### config.mk
export PLATFORM = ihp-sg13g2
export DESIGN_NAME = text_ram_loader
export DESIGN_NICKNAME = d
export VERILOG_FILES = /design/src/rtl/text_ram_loader.sv
export SDC_FILE = /design/constraint.sdc
export NUM_CORES = 1
export LEC_CHECK = 0
export BUFFER_PORTS_ARGS = -buffer_cell sg13g2_buf_2
export CAP_MARGIN = 10
export CORE_MARGIN = 20
export CORE_UTILIZATION = 55
export CTS_CLUSTER_DIAMETER = 80
export DETAILED_ROUTE_END_ITERATION = 7
export PLACE_DENSITY = 0.82
export SLEW_MARGIN = 20
export SYNTH_ARGS = -nofsm -noshare
export SYNTH_HDL_FRONTEND = slang
export SYNTH_SLANG_ARGS = --single-unit
### constraint.sdc
create_clock -name clk -period 1.81 [get_ports clk]
set_clock_uncertainty 0.05 [all_clocks]
set_input_delay 0.362 -clock clk [delete_from_list [all_inputs] [get_ports clk]]
set_output_delay 0.362 -clock clk [all_outputs]
set_load 0.005 [all_outputs]
### src/rtl/text_ram_loader.sv
// text_ram_loader
// Owns the TextRAM program-memory port. It streams a program image from a
// byte source into TextRAM with setup/strobe/hold write cycles, then hands
// the port to the MC14500B fetch logic. The CPU is stalled whenever the
// loader owns the RAM.
//
// Ports
//   clk, reset       system clock, synchronous active-high reset
//   load_start/len   start a load of load_len words (accepted in IDLE/RUN)
//   run_start        IDLE -> RUN without loading
//   rx_valid/ready   byte-source handshake, rx_data is the word to store
//   cpu_address      CPU fetch address, cpu_data is the fetched word
//   cpu_stall        CPU must hold its state
//   ram_*            TextRAM write strobe, address, write data, read data
//   load_done        one-cycle pulse after the last word's HOLD
//   load_error       sticky, set for an oversized load_len
module text_ram_loader #(
  parameter int WORD     = 8,
  parameter int SIZE_LOG = 8,
  parameter int SIZE     = 2 ** SIZE_LOG
) (
  input  logic                clk,
  input  logic                reset,
  input  logic                load_start,
  input  logic [SIZE_LOG:0]   load_len,
  input  logic                run_start,
  input  logic                rx_valid,
  input  logic [WORD-1:0]     rx_data,
  output logic                rx_ready,
  input  logic [SIZE_LOG-1:0] cpu_address,
  output logic [WORD-1:0]     cpu_data,
  output logic                cpu_stall,
  output logic                ram_write,
  output logic [SIZE_LOG-1:0] ram_address,
  output logic [WORD-1:0]     ram_data_in,
  input  logic [WORD-1:0]     ram_data_out,
  output logic                load_done,
  output logic                load_error
);

  typedef enum logic [2:0] {
    S_IDLE,
    S_WAIT_WORD,
    S_SETUP,
    S_STROBE,
    S_HOLD,
    S_RUN
  } state_t;

  localparam logic [SIZE_LOG:0] LP_SIZE = (SIZE_LOG + 1)'(SIZE);

  state_t                r_state;
  logic [SIZE_LOG:0]     r_count;
  logic [SIZE_LOG:0]     r_len;
  logic [SIZE_LOG-1:0]   r_addr;
  logic [WORD-1:0]       r_data;
  logic                  r_rx_ready;
  logic                  r_stall;
  logic                  r_write;
  logic                  r_done;
  logic                  r_error;

  logic                  w_cpu_owns;
  logic [SIZE_LOG:0]     w_count_inc;

  assign w_cpu_owns  = (r_state == S_IDLE) || (r_state == S_RUN);
  assign w_count_inc = r_count + 1'b1;

  // The CPU address goes straight through so a fetch sees no extra latency;
  // during a load the registered address keeps the port stable.
  assign ram_address = w_cpu_owns ? cpu_address : r_addr;
  // Write data always comes from the register, never from rx_data, so it
  // cannot glitch while the strobe is high.
  assign ram_data_in = r_data;
  assign cpu_data    = ram_data_out;
  assign ram_write   = r_write;
  assign rx_ready    = r_rx_ready;
  assign cpu_stall   = r_stall;
  assign load_done   = r_done;
  assign load_error  = r_error;

  // NOTE: every register here is sequential state and uses <=, so all
  // right-hand sides see the values from before this clock edge.
  always_ff @(posedge clk) begin
    if (reset) begin
      r_state    <= S_IDLE;
      r_count    <= '0;
      r_len      <= '0;
      r_addr     <= '0;
      r_data     <= '0;
      r_rx_ready <= 1'b0;
      r_stall    <= 1'b1;
      r_write    <= 1'b0;
      r_done     <= 1'b0;
      r_error    <= 1'b0;
    end else begin
      // load_done is a single-cycle pulse; only HOLD or a zero-length load
      // raise it again.
      r_done <= 1'b0;
      case (r_state)
        S_IDLE, S_RUN: begin
          if (load_start) begin
            r_error <= 1'b0;
            if (load_len == '0) begin
              r_done  <= 1'b1;
              r_stall <= 1'b0;
              r_state <= S_RUN;
            end else if (load_len > LP_SIZE) begin
              r_error <= 1'b1;
              r_stall <= 1'b1;
              r_state <= S_IDLE;
            end else begin
              r_count    <= '0;
              r_len      <= load_len;
              r_stall    <= 1'b1;
              r_rx_ready <= 1'b1;
              r_state    <= S_WAIT_WORD;
            end
          end else if (run_start && (r_state == S_IDLE)) begin
            r_stall <= 1'b0;
            r_state <= S_RUN;
          end
        end
        S_WAIT_WORD: begin
          if (rx_valid && r_rx_ready) begin
            r_data     <= rx_data;
            r_addr     <= r_count[SIZE_LOG-1:0];
            r_rx_ready <= 1'b0;
            r_state    <= S_SETUP;
          end
        end
        S_SETUP: begin
          r_write <= 1'b1;
          r_state <= S_STROBE;
        end
        S_STROBE: begin
          r_write <= 1'b0;
          r_state <= S_HOLD;
        end
        S_HOLD: begin
          r_count <= w_count_inc;
          if (w_count_inc == r_len) begin
            r_done  <= 1'b1;
            r_stall <= 1'b0;
            r_state <= S_RUN;
          end else begin
            r_rx_ready <= 1'b1;
            r_state    <= S_WAIT_WORD;
          end
        end
        default: begin
          r_write    <= 1'b0;
          r_rx_ready <= 1'b0;
          r_stall    <= 1'b1;
          r_state    <= S_IDLE;
        end
      endcase
    end
  end

endmodule

==> key figures, run 1 <==
Timing
  – Period utilisation layout: 0.8774
  – Tightest Pin Transition: 333.0 ps
  – Fin worst setup slack: 222.0 ps
  – Worst relative slew slack: 0.8672
  – Sum of negative setup slack: 0 ps
  – Max-fanout violation count: 0
  – Final Max Tran Viols: 0
  – Fmax: 0.6297 GHz
  – Clock period minus worst slack: 1588 ps
  – RSZ-0062 raised after global routing: false
  – Hold Fails Final Rpt: 0
  – Final setup violation count: 0

Synthesis
  – Synth top area share: 0.4430
  – Yosys top cell by area: dfrbpq_1
  – Synth Cell Area: 4645 µm²
  – Seq/Total Area, Yosys: 0.4430
  – Top post-synthesis cells by area: dfrbpq_1 (44%), a21oi_1 (8.6%), nand2_1 (8.1%)
  – Ys flop type: dfrbpq_1
  – Syn Inst Count: 310
  – Yosys warns: 1
  – Distinct cells, synth: 37
  – Avg Cell Area, Syn: 14.98 µm²
  – Seq cells post-synth: 42

Floorplanning
  – # IOs: 67
  – Die W: 131.9 µm
  – Core ar.: 7971 µm²
  – Initial core utilization: 0.5827
  – Core Rows: 23
  – Die area: 17400 µm²
  – # Taps: 0
  – Die height: 131.9 µm

Setup path
  – CP max FO: 5
  – WP data required: 1400 ps
  – R2R setup slack: 380 ps
  – Crit path kind: flop to output port
  – Top delay family on crit path: simple AND/OR/NAND/NOR gates
  – Worst Path Buf+Inv: 2
  – Worst r2r dst: r_state[2]
  – Startpoint types: flop
  – Setup crit end kind: output port
  – Crit-path cells: nor2b_1 -> nor3_1 -> buf_1 -> mux2_1 -> buf_2
  – CP max stage cell: dfrbpq_1
  – Reg2reg start: r_count[0]
  – Worst EP arrival: 1180 ps
  – Reg2Reg Depth: 6
  – Largest stage delay on the critical path: 200 ps

Global route
  – First-pass GRT wire length: 13.72 mm
  – Vias in the first global route: 2287
  – Initial antenna violation count: 0
  – Global router's overall resource usage: 0.06901
  – Grt ovf: 0
  – Largest net degree at the start of global routing: 9

Finish
  – Commonest non-fill, non-tap cell in the layout: nand2_1
  – Area Overhead vs Synth: 17.42%
  – Fraction of layout cells with a size suffix above 1: 0.1646
  – Antenna Diode Count: 0
  – Most frequent cells in the layout: nand2_1 (52), buf_2 (51), a21oi_1 (44)
  – Non-filler instance count after layout: 413
  – # nets final: 447
  – Filler instances: 428
  – Util after Layout: 0.6843

Clock tree
  – Post-CTS sizing: 0
  – CTS Root Cell: buf_4
  – TritonCTS clock tree: done
  – Htree depth: 3
  – Clock Tree Buf Depth: 2
  – Worst-path clk slew: 40 ps
  – Clock sinks: 42
  – Post-CTS Hold Buffers: 0
  – Postcts setup bufs: 0
  – TritonCTS Buffers: 9
  – Worst-skew pair later-pin latency: 230 ps

Min path
  – Hold path cells: 2
  – Hold_sp: ram_data_in[3]
  – Hold crit path type: flop to flop
  – Hold EP: ram_data_in[3]

Drt
  – Iteration-0 DRC Markers: 157
  – Drt first pass iters: 4
  – Vias: 2286
  – DRT Wirelength: 8.631 mm
  – DRC: 0
  – Routed Antenna Nets: 0
  – Routed len/inst: 20.90 µm
  – Via density: 5.535

Place
  – Placed Cells: 398
  – GPL Wtd Cong: 0.5294
  – Final HPWL DP: 6.974 mm
  – Buffers on Ports: 50
  – DP Worst Slack: 223.5 ps

Pwr
  – PwrDens: 476.4 nW/µm²
  – Maximum VDD drop: 3227 µV
  – Static Leak: 176.5 nW
  – Final Power: 2.598 mW

Job
  – Max-cap violations: 0

Run status
  – Status: completed
-- layer usage --
metal / wire length [µm] / vias up / GRT usage
Metal1: - / 1255 / -
Metal2: 4689 / 977 / 0.1820
Metal3: 3690 / 51 / 0.1023
Metal4: 245 / 3 / 0.002160
Metal5: 6 / - / 0
-- worst max path at each step --
stage                     slack, ps        start  cells past startpoint              to
after floorplan                 440  load_len[7]                      7        r_len[2]
after global placement          300  load_len[7]                      7      r_count[6]
after detailed placement        220  load_len[7]                      7      r_count[7]
after CTS                       190   r_state[0]                      5  ram_address[4]
after global routing             80   r_state[0]                      5  ram_address[4]
final                           220   r_state[0]                      5  ram_address[4]
-- power by group --
| group | internal [mW] | total [mW] | switching (mW) |
|---|---|---|---|
| Clock | 0.193 | 0.407 | 0.214 |
| Combinational | 0.352 | 0.746 | 0.394 |
| Sequential | 1.39 | 1.45 | 0.0592 |
-- cells in the mapped netlist (3+ instances only) --
cell	number
a21o_1	4
a21oi_1	44
a22oi_1	3
and2_1	3
and3_1	4
buf_1	14
buf_2	4
buf_4	4
buf_8	3
dfrbpq_1	42
inv_1	10
mux2_1	8
nand2_1	52
nand2b_1	12
nand3_1	9
nand3b_1	6
nand4_1	5
nor2_1	16
nor2b_1	7
nor3_1	10
nor4_1	5
o21ai_1	16
or3_1	7
xnor2_1	4
-- cell families (layout without fill, tap and decap cells) --
kind of cell / Yosys count / in the layout / synth area share
AND/OR/NAND/NOR: 148 / 148 / 0.2906
AO/OA/AOI/OAI: 70 / 70 / 0.1445
flip-flops: 42 / 42 / 0.4430
buffers and inverters: 35 / 97 / 0.06914
multiplexers: 9 / 9 / 0.03555
XOR/XNOR: 5 / 5 / 0.01563
other: 1 / 42 / 0.001563
-- worst min-delay path, cell delays in order, from the launching register on --
cell and delay, ps:
dfrbpq_1 180, nand2_1 30, a21oi_1 50
-- layout make-up --
cell class,instances,area [µm²],area share
clock buffers,9,130.6,0.02395
clock inverters,6,32.66,0.005988
inverters,10,54.43,0.009980
multi-input cells,232,2259,0.4142
flip-flops and latches,42,2058,0.3772
tie cells,42,304.8,0.05589
repair buffers,72,615.1,0.1128
-- registers in the layout, summed over array words and instances (netlist names) --
name         count
load_done        1
r_len            9
rx_ready         1
ram_data_in      8
r_addr           8
cpu_stall        1
ram_write        1
load_error       1
r_state          3
r_count          9
-- metrics by stage --
stage / hold slack [ps] / instance area [µm²]
floorplan: 227.5 / 4942
global placement: 235.6 / 5291
detailed placement: 240.8 / 5291
CTS: 240.6 / 5454
global route: 229.6 / 5454
finish: 249.3 / 5454
No activity file was read; power rests on OpenSTA's default activity.
==> run 2: changes to the inputs <==
==> constraint.sdc (replaced) <==
create_clock -name clk -period 1.81 [get_ports clk]
set_clock_uncertainty 0.05 [all_clocks]
set_input_delay 0.181 -clock clk [delete_from_list [all_inputs] [get_ports clk]]
set_output_delay 0.181 -clock clk [all_outputs]
set_load 0.005 [all_outputs]
==> key figures, run 2 (synthesis gave the netlist of run 1 again) <==
Finish
  – Antenna Diode Count: 0
  – Biggest regs: r_count: 9 flops, r_len: 9 flops
  – Fraction of layout cells with a size suffix above 1: 0.1650
  – Area Overhead vs Synth: 17.27%
  – Util after Layout: 0.6834
  – # nets final: 446
  – Most frequent cells in the layout: nand2_1 (52), buf_2 (51), a21oi_1 (44)
  – Commonest non-fill, non-tap cell in the layout: nand2_1

Timing
  – RSZ-0062 raised after global routing: false
  – Final Max Tran Viols: 0
  – Period utilisation layout: 0.8025
  – Sum of negative setup slack: 0 ps
  – Fmax: 0.6885 GHz
  – Worst relative slew slack: 0.8666
  – Hold WS: 75.18 ps
  – Max-fanout violation count: 0
  – Clock period minus worst slack: 1453 ps
  – Tightest Pin Transition: 334.4 ps
  – Final setup violation count: 0
  – Hold Fails Final Rpt: 0

Setup path
  – Setup crit end kind: output port
  – Startpoint types: flop
  – Worst EP arrival: 1220 ps
  – Reg2reg start: r_count[0]
  – Crit path kind: flop to output port
  – WP data required: 1580 ps
  – Critical Path Start: r_state[0]
  – CP max FO: 5

Global route
  – Grt ovf: 0
  – Global router's overall resource usage: 0.07070
  – First-pass GRT wire length: 14.15 mm
  – Vias in the first global route: 2376
  – Initial antenna violation count: 0
  – Largest net degree at the start of global routing: 9

Clock tree
  – Post-CTS Hold Buffers: 0
  – TritonCTS clock tree: done
  – Worst-skew pair later-pin latency: 230 ps
  – CTS Root Cell: buf_4
  – Worst-path clk slew: 40 ps
  – Clock sinks: 42
  – Htree depth: 3
  – TritonCTS Buffers: 9
  – Clock Tree Buf Depth: 2
  – Post-CTS sizing: 0
  – Postcts setup bufs: 0

Drt
  – DRC: 0
  – Routed Antenna Nets: 0
  – Detail Route Metal3 WL: 3.814 mm
  – Drt first pass iters: 4
  – Iteration-0 DRC Markers: 134
  – Routed len/inst: 21.39 µm
  – Metal4 WL: 256 µm
  – DR top layer: Metal4
  – WL Metal2: 4.743 mm
  – Via density: 5.667
  – DRT Wirelength: 8.814 mm
  – Vias: 2335

Floorplanning
  – Core ar.: 7971 µm²
  – # IOs: 67
  – Die height: 131.9 µm
  – # Taps: 0
  – Initial core utilization: 0.5827
  – Die area: 17400 µm²
  – Core Rows: 23
  – Die W: 131.9 µm

Run status
  – Status: completed

Min path
  – Hold_sp: rx_data[0]
  – Hold crit path type: input pin to flop

Pwr
  – Static Leak: 170.5 nW
  – PwrDens: 479.2 nW/µm²
  – Maximum VDD drop: 4180 µV

Job
  – Max-cap violations: 0

Place
  – Buffers on Ports: 50
  – GPL Wtd Cong: 0.5311
  – Final HPWL DP: 7.134 mm
==> run 2: changes by cell type in the layout (fill, tap and decap cells not counted), sizes merged <==
cell  previous run  this run
buf             81        80
==> run 2: final timing paths <==
check	endpoint	cells past startpoint	slack [ps]
max	ram_address[4]	5	360
min	ram_data_in[0]	3	80
max reg2reg	r_state[2]	6	360
min reg2reg	ram_data_in[3]	2	250
==> run 2: layout make-up <==
cell class              instances  area, µm²
inverters                      10      54.43
multi-input cells             232       2259
fillers                       446       2524
clock inverters                 6      32.66
clock buffers                   9      130.6
flip-flops and latches         42       2058
tie cells                      42      304.8
repair buffers                 71      607.8
==> run 2: layer usage <==
layer | track usage | vias to the layer above
Metal5 | 0 | -
Metal4 | 0.001620 | 0
Metal3 | 0.1088 | 51
Metal2 | 0.1817 | 1030
Metal1 | - | 1254
==> run 2: report_power, final <==
group	total, mW	switching (mW)	internal, mW
combinational	0.761	0.410	0.352
sequential	1.44	0.0568	1.39
clock	0.405	0.212	0.193
total	2.61	0.679	1.93
==> run 2: stage by stage <==
stage | setup slack (ps) | cell area (µm²) | cells | power (mW)
CTS | 349.9 | 5447 | 412 | 2.626
detailed placement | 298.3 | 5284 | 397 | 2.215
global placement | 362.4 | 5284 | 397 | 2.191
global route | 260.3 | 5447 | 412 | 2.748
finish | 357.5 | 5447 | 412 | 2.610
floorplan | 588.9 | 4942 | 351 | 2.024
==> run 2: worst max-delay path, stage by stage (launching register included) <==
cell      delay (ps)
dfrbpq_1         200
nor2b_1          140
nor3_1           180
buf_1            200
mux2_1           190
buf_2             80
==> run 3: changes to the inputs <==
Clock period 1.81 ns to 1.5 ns, I/O delays scaled along.
==> key figures, run 3 (synthesis gave the netlist of run 1 again) <==
Timing
  – Tightest Pin Transition: 268.1 ps
  – Sum of negative setup slack: 0 ps
  – Period utilisation layout: 0.9165
  – Worst relative slew slack: 0.8931
  – Final Max Tran Viols: 0
  – Clock period minus worst slack: 1375 ps
  – Fmax: 0.7274 GHz
  – Max-fanout violation count: 0
  – Hold Fails Final Rpt: 0
  – Final setup violation count: 0
  – RSZ-0062 raised after global routing: false

Setup path
  – Reg2reg start: r_count[2]
  – Reg2Reg Depth: 6
  – CP max stage cell: dfrbpq_1
  – Largest stage delay on the critical path: 250 ps
  – Worst r2r dst: r_state[2]
  – R2R setup slack: 130 ps
  – WP data required: 1540 ps
  – Crit-path cells: nand3_1 -> nor2_2 -> nand4_1 -> nand3_1 -> nand4_1 -> a221oi_1
  – Worst EP arrival: 1410 ps
  – Crit path kind: flop to flop
  – Setup crit end kind: flop
  – Startpoint types: flop
  – CP max FO: 6

Clock tree
  – CTS Root Cell: buf_4
  – Worst-skew pair later-pin latency: 230 ps
  – Worst-path clk slew: 50 ps
  – Post-CTS Hold Buffers: 0
  – Clock sinks: 42
  – Postcts setup bufs: 0
  – Htree depth: 3
  – Post-CTS sizing: 0
  – TritonCTS clock tree: done
  – Clock Tree Buf Depth: 2
  – TritonCTS Buffers: 9

Drt
  – Routed Antenna Nets: 0
  – Detail Route Metal3 WL: 3.791 mm
  – Vias: 2296
  – WL Metal2: 4.516 mm
  – Iteration-0 DRC Markers: 102
  – DRC: 0
  – Metal4 WL: 257 µm
  – Drt first pass iters: 4
  – Routed len/inst: 20.64 µm
  – DRT Wirelength: 8.565 mm
  – Via density: 5.533

Finish
  – Antenna Diode Count: 0
  – Commonest non-fill, non-tap cell in the layout: buf_2
  – Area Overhead vs Synth: 17.85%
  – Biggest regs: r_count: 9 flops, r_len: 9 flops
  – Fraction of layout cells with a size suffix above 1: 0.1711
  – Sequential cell area: 2059 µm²
  – Most frequent cells in the layout: buf_2 (53), nand2_1 (52), a21oi_1 (44)
  – Filler instances: 416
  – # nets final: 449
  – Area of the multi-input gates: 2259 µm²

Floorplanning
  – # IOs: 67
  – Initial core utilization: 0.5827
  – Die area: 17400 µm²
  – Die W: 131.9 µm
  – Die height: 131.9 µm
  – # Taps: 0
  – Core Rows: 23
  – Core ar.: 7971 µm²

Global route
  – Vias in the first global route: 2376
  – Global router's overall resource usage: 0.07128
  – Initial antenna violation count: 0
  – Grt ovf: 0
  – Largest net degree at the start of global routing: 9
  – First-pass GRT wire length: 14.21 mm

Min path
  – Hold EP: ram_data_in[3]
  – Hold path cells: 3
  – Hold crit path type: input pin to flop
  – Hold_sp: rx_data[3]

Run status
  – Status: completed

Pwr
  – Sw Pwr: 0.8091 mW
  – Static Leak: 176.6 nW
  – Final Power: 3.143 mW
  – Sw Ratio: 0.2574
  – Pint: 2.334 mW
  – Maximum VDD drop: 3939 µV
  – Sequential share of power: 0.555
  – PwrDens: 574.2 nW/µm²
  – Clock share of power: 0.157
  – Logic pwr share: 0.288

Place
  – Buffers on Ports: 50
  – Final HPWL DP: 6.866 mm
  – GPL Wtd Cong: 0.5280

Job
  – Max-cap violations: 0
run 3: cell types whose count changed in the layout (fill, tap and decap cells not counted):
cell,delta
buf_2,+2
dfrbpq_1,-1
buf_1,+1
dfrbpq_2,+1
run 3: worst max path at each step:
stage	start	end	slack (ps)	cells past startpoint
floorplan	r_count[3]	r_state[2]	280	6
global placement	load_len[7]	r_count[6]	190	7
detailed placement	r_count[3]	r_state[2]	140	6
CTS	r_state[0]	ram_address[4]	30	5
global route	r_state[0]	ram_address[2]	20	5
finish	r_count[2]	r_state[2]	130	6
run 3: critical path, delay by kind of cell (launching register included):
family	cells	cell delay (ps)
AND/OR/NAND/NOR	5	760
AO/OA/AOI/OAI	1	170
flip-flops	1	250
run 3: power by group through the flow:
stage	Clock [mW]	Sequential, mW	Combinational [mW]
floorplan	0	1.74	0.703
global placement	0	1.76	0.875
detailed placement	0	1.77	0.901
CTS	0.509	1.74	0.904
global route	0.552	1.76	1.01
finish	0.494	1.75	0.904
run 3: final cells by class:
cell class | instances | area share
clock buffer | 9 | 0.02386
clock inverter | 6 | 0.005966
inverter | 10 | 0.009944
multi-input combinational | 232 | 0.4127
sequential | 42 | 0.3762
tie | 42 | 0.05568
timing repair buffer | 74 | 0.1157
run 3: stage by stage:
step | area (µm²) | setup WS (ps) | hold WS [ps] | utilization | instances
2_1_floorplan | 4942 | 278.9 | 203.5 | - | 351
3_3_place_gp | 5307 | 190.4 | 237.2 | 0.6658 | 400
3_5_place_dp | 5307 | 142.5 | 240.3 | 0.6658 | 400
4_1_cts | 5470 | 29.54 | 30.71 | 0.6863 | 415
5_1_grt | 5474 | 17.55 | 20.55 | 0.6868 | 415
6_report | 5474 | 125.3 | 41.68 | 0.6868 | 415
run 3: layer usage:
metal,global-route usage,part of all wire,vias up
Metal3,0.1108,0.44,49
Metal1,-,-,1262
Metal5,0,0,-
Metal4,0.001620,0.030,0
Metal2,0.1817,0.53,985
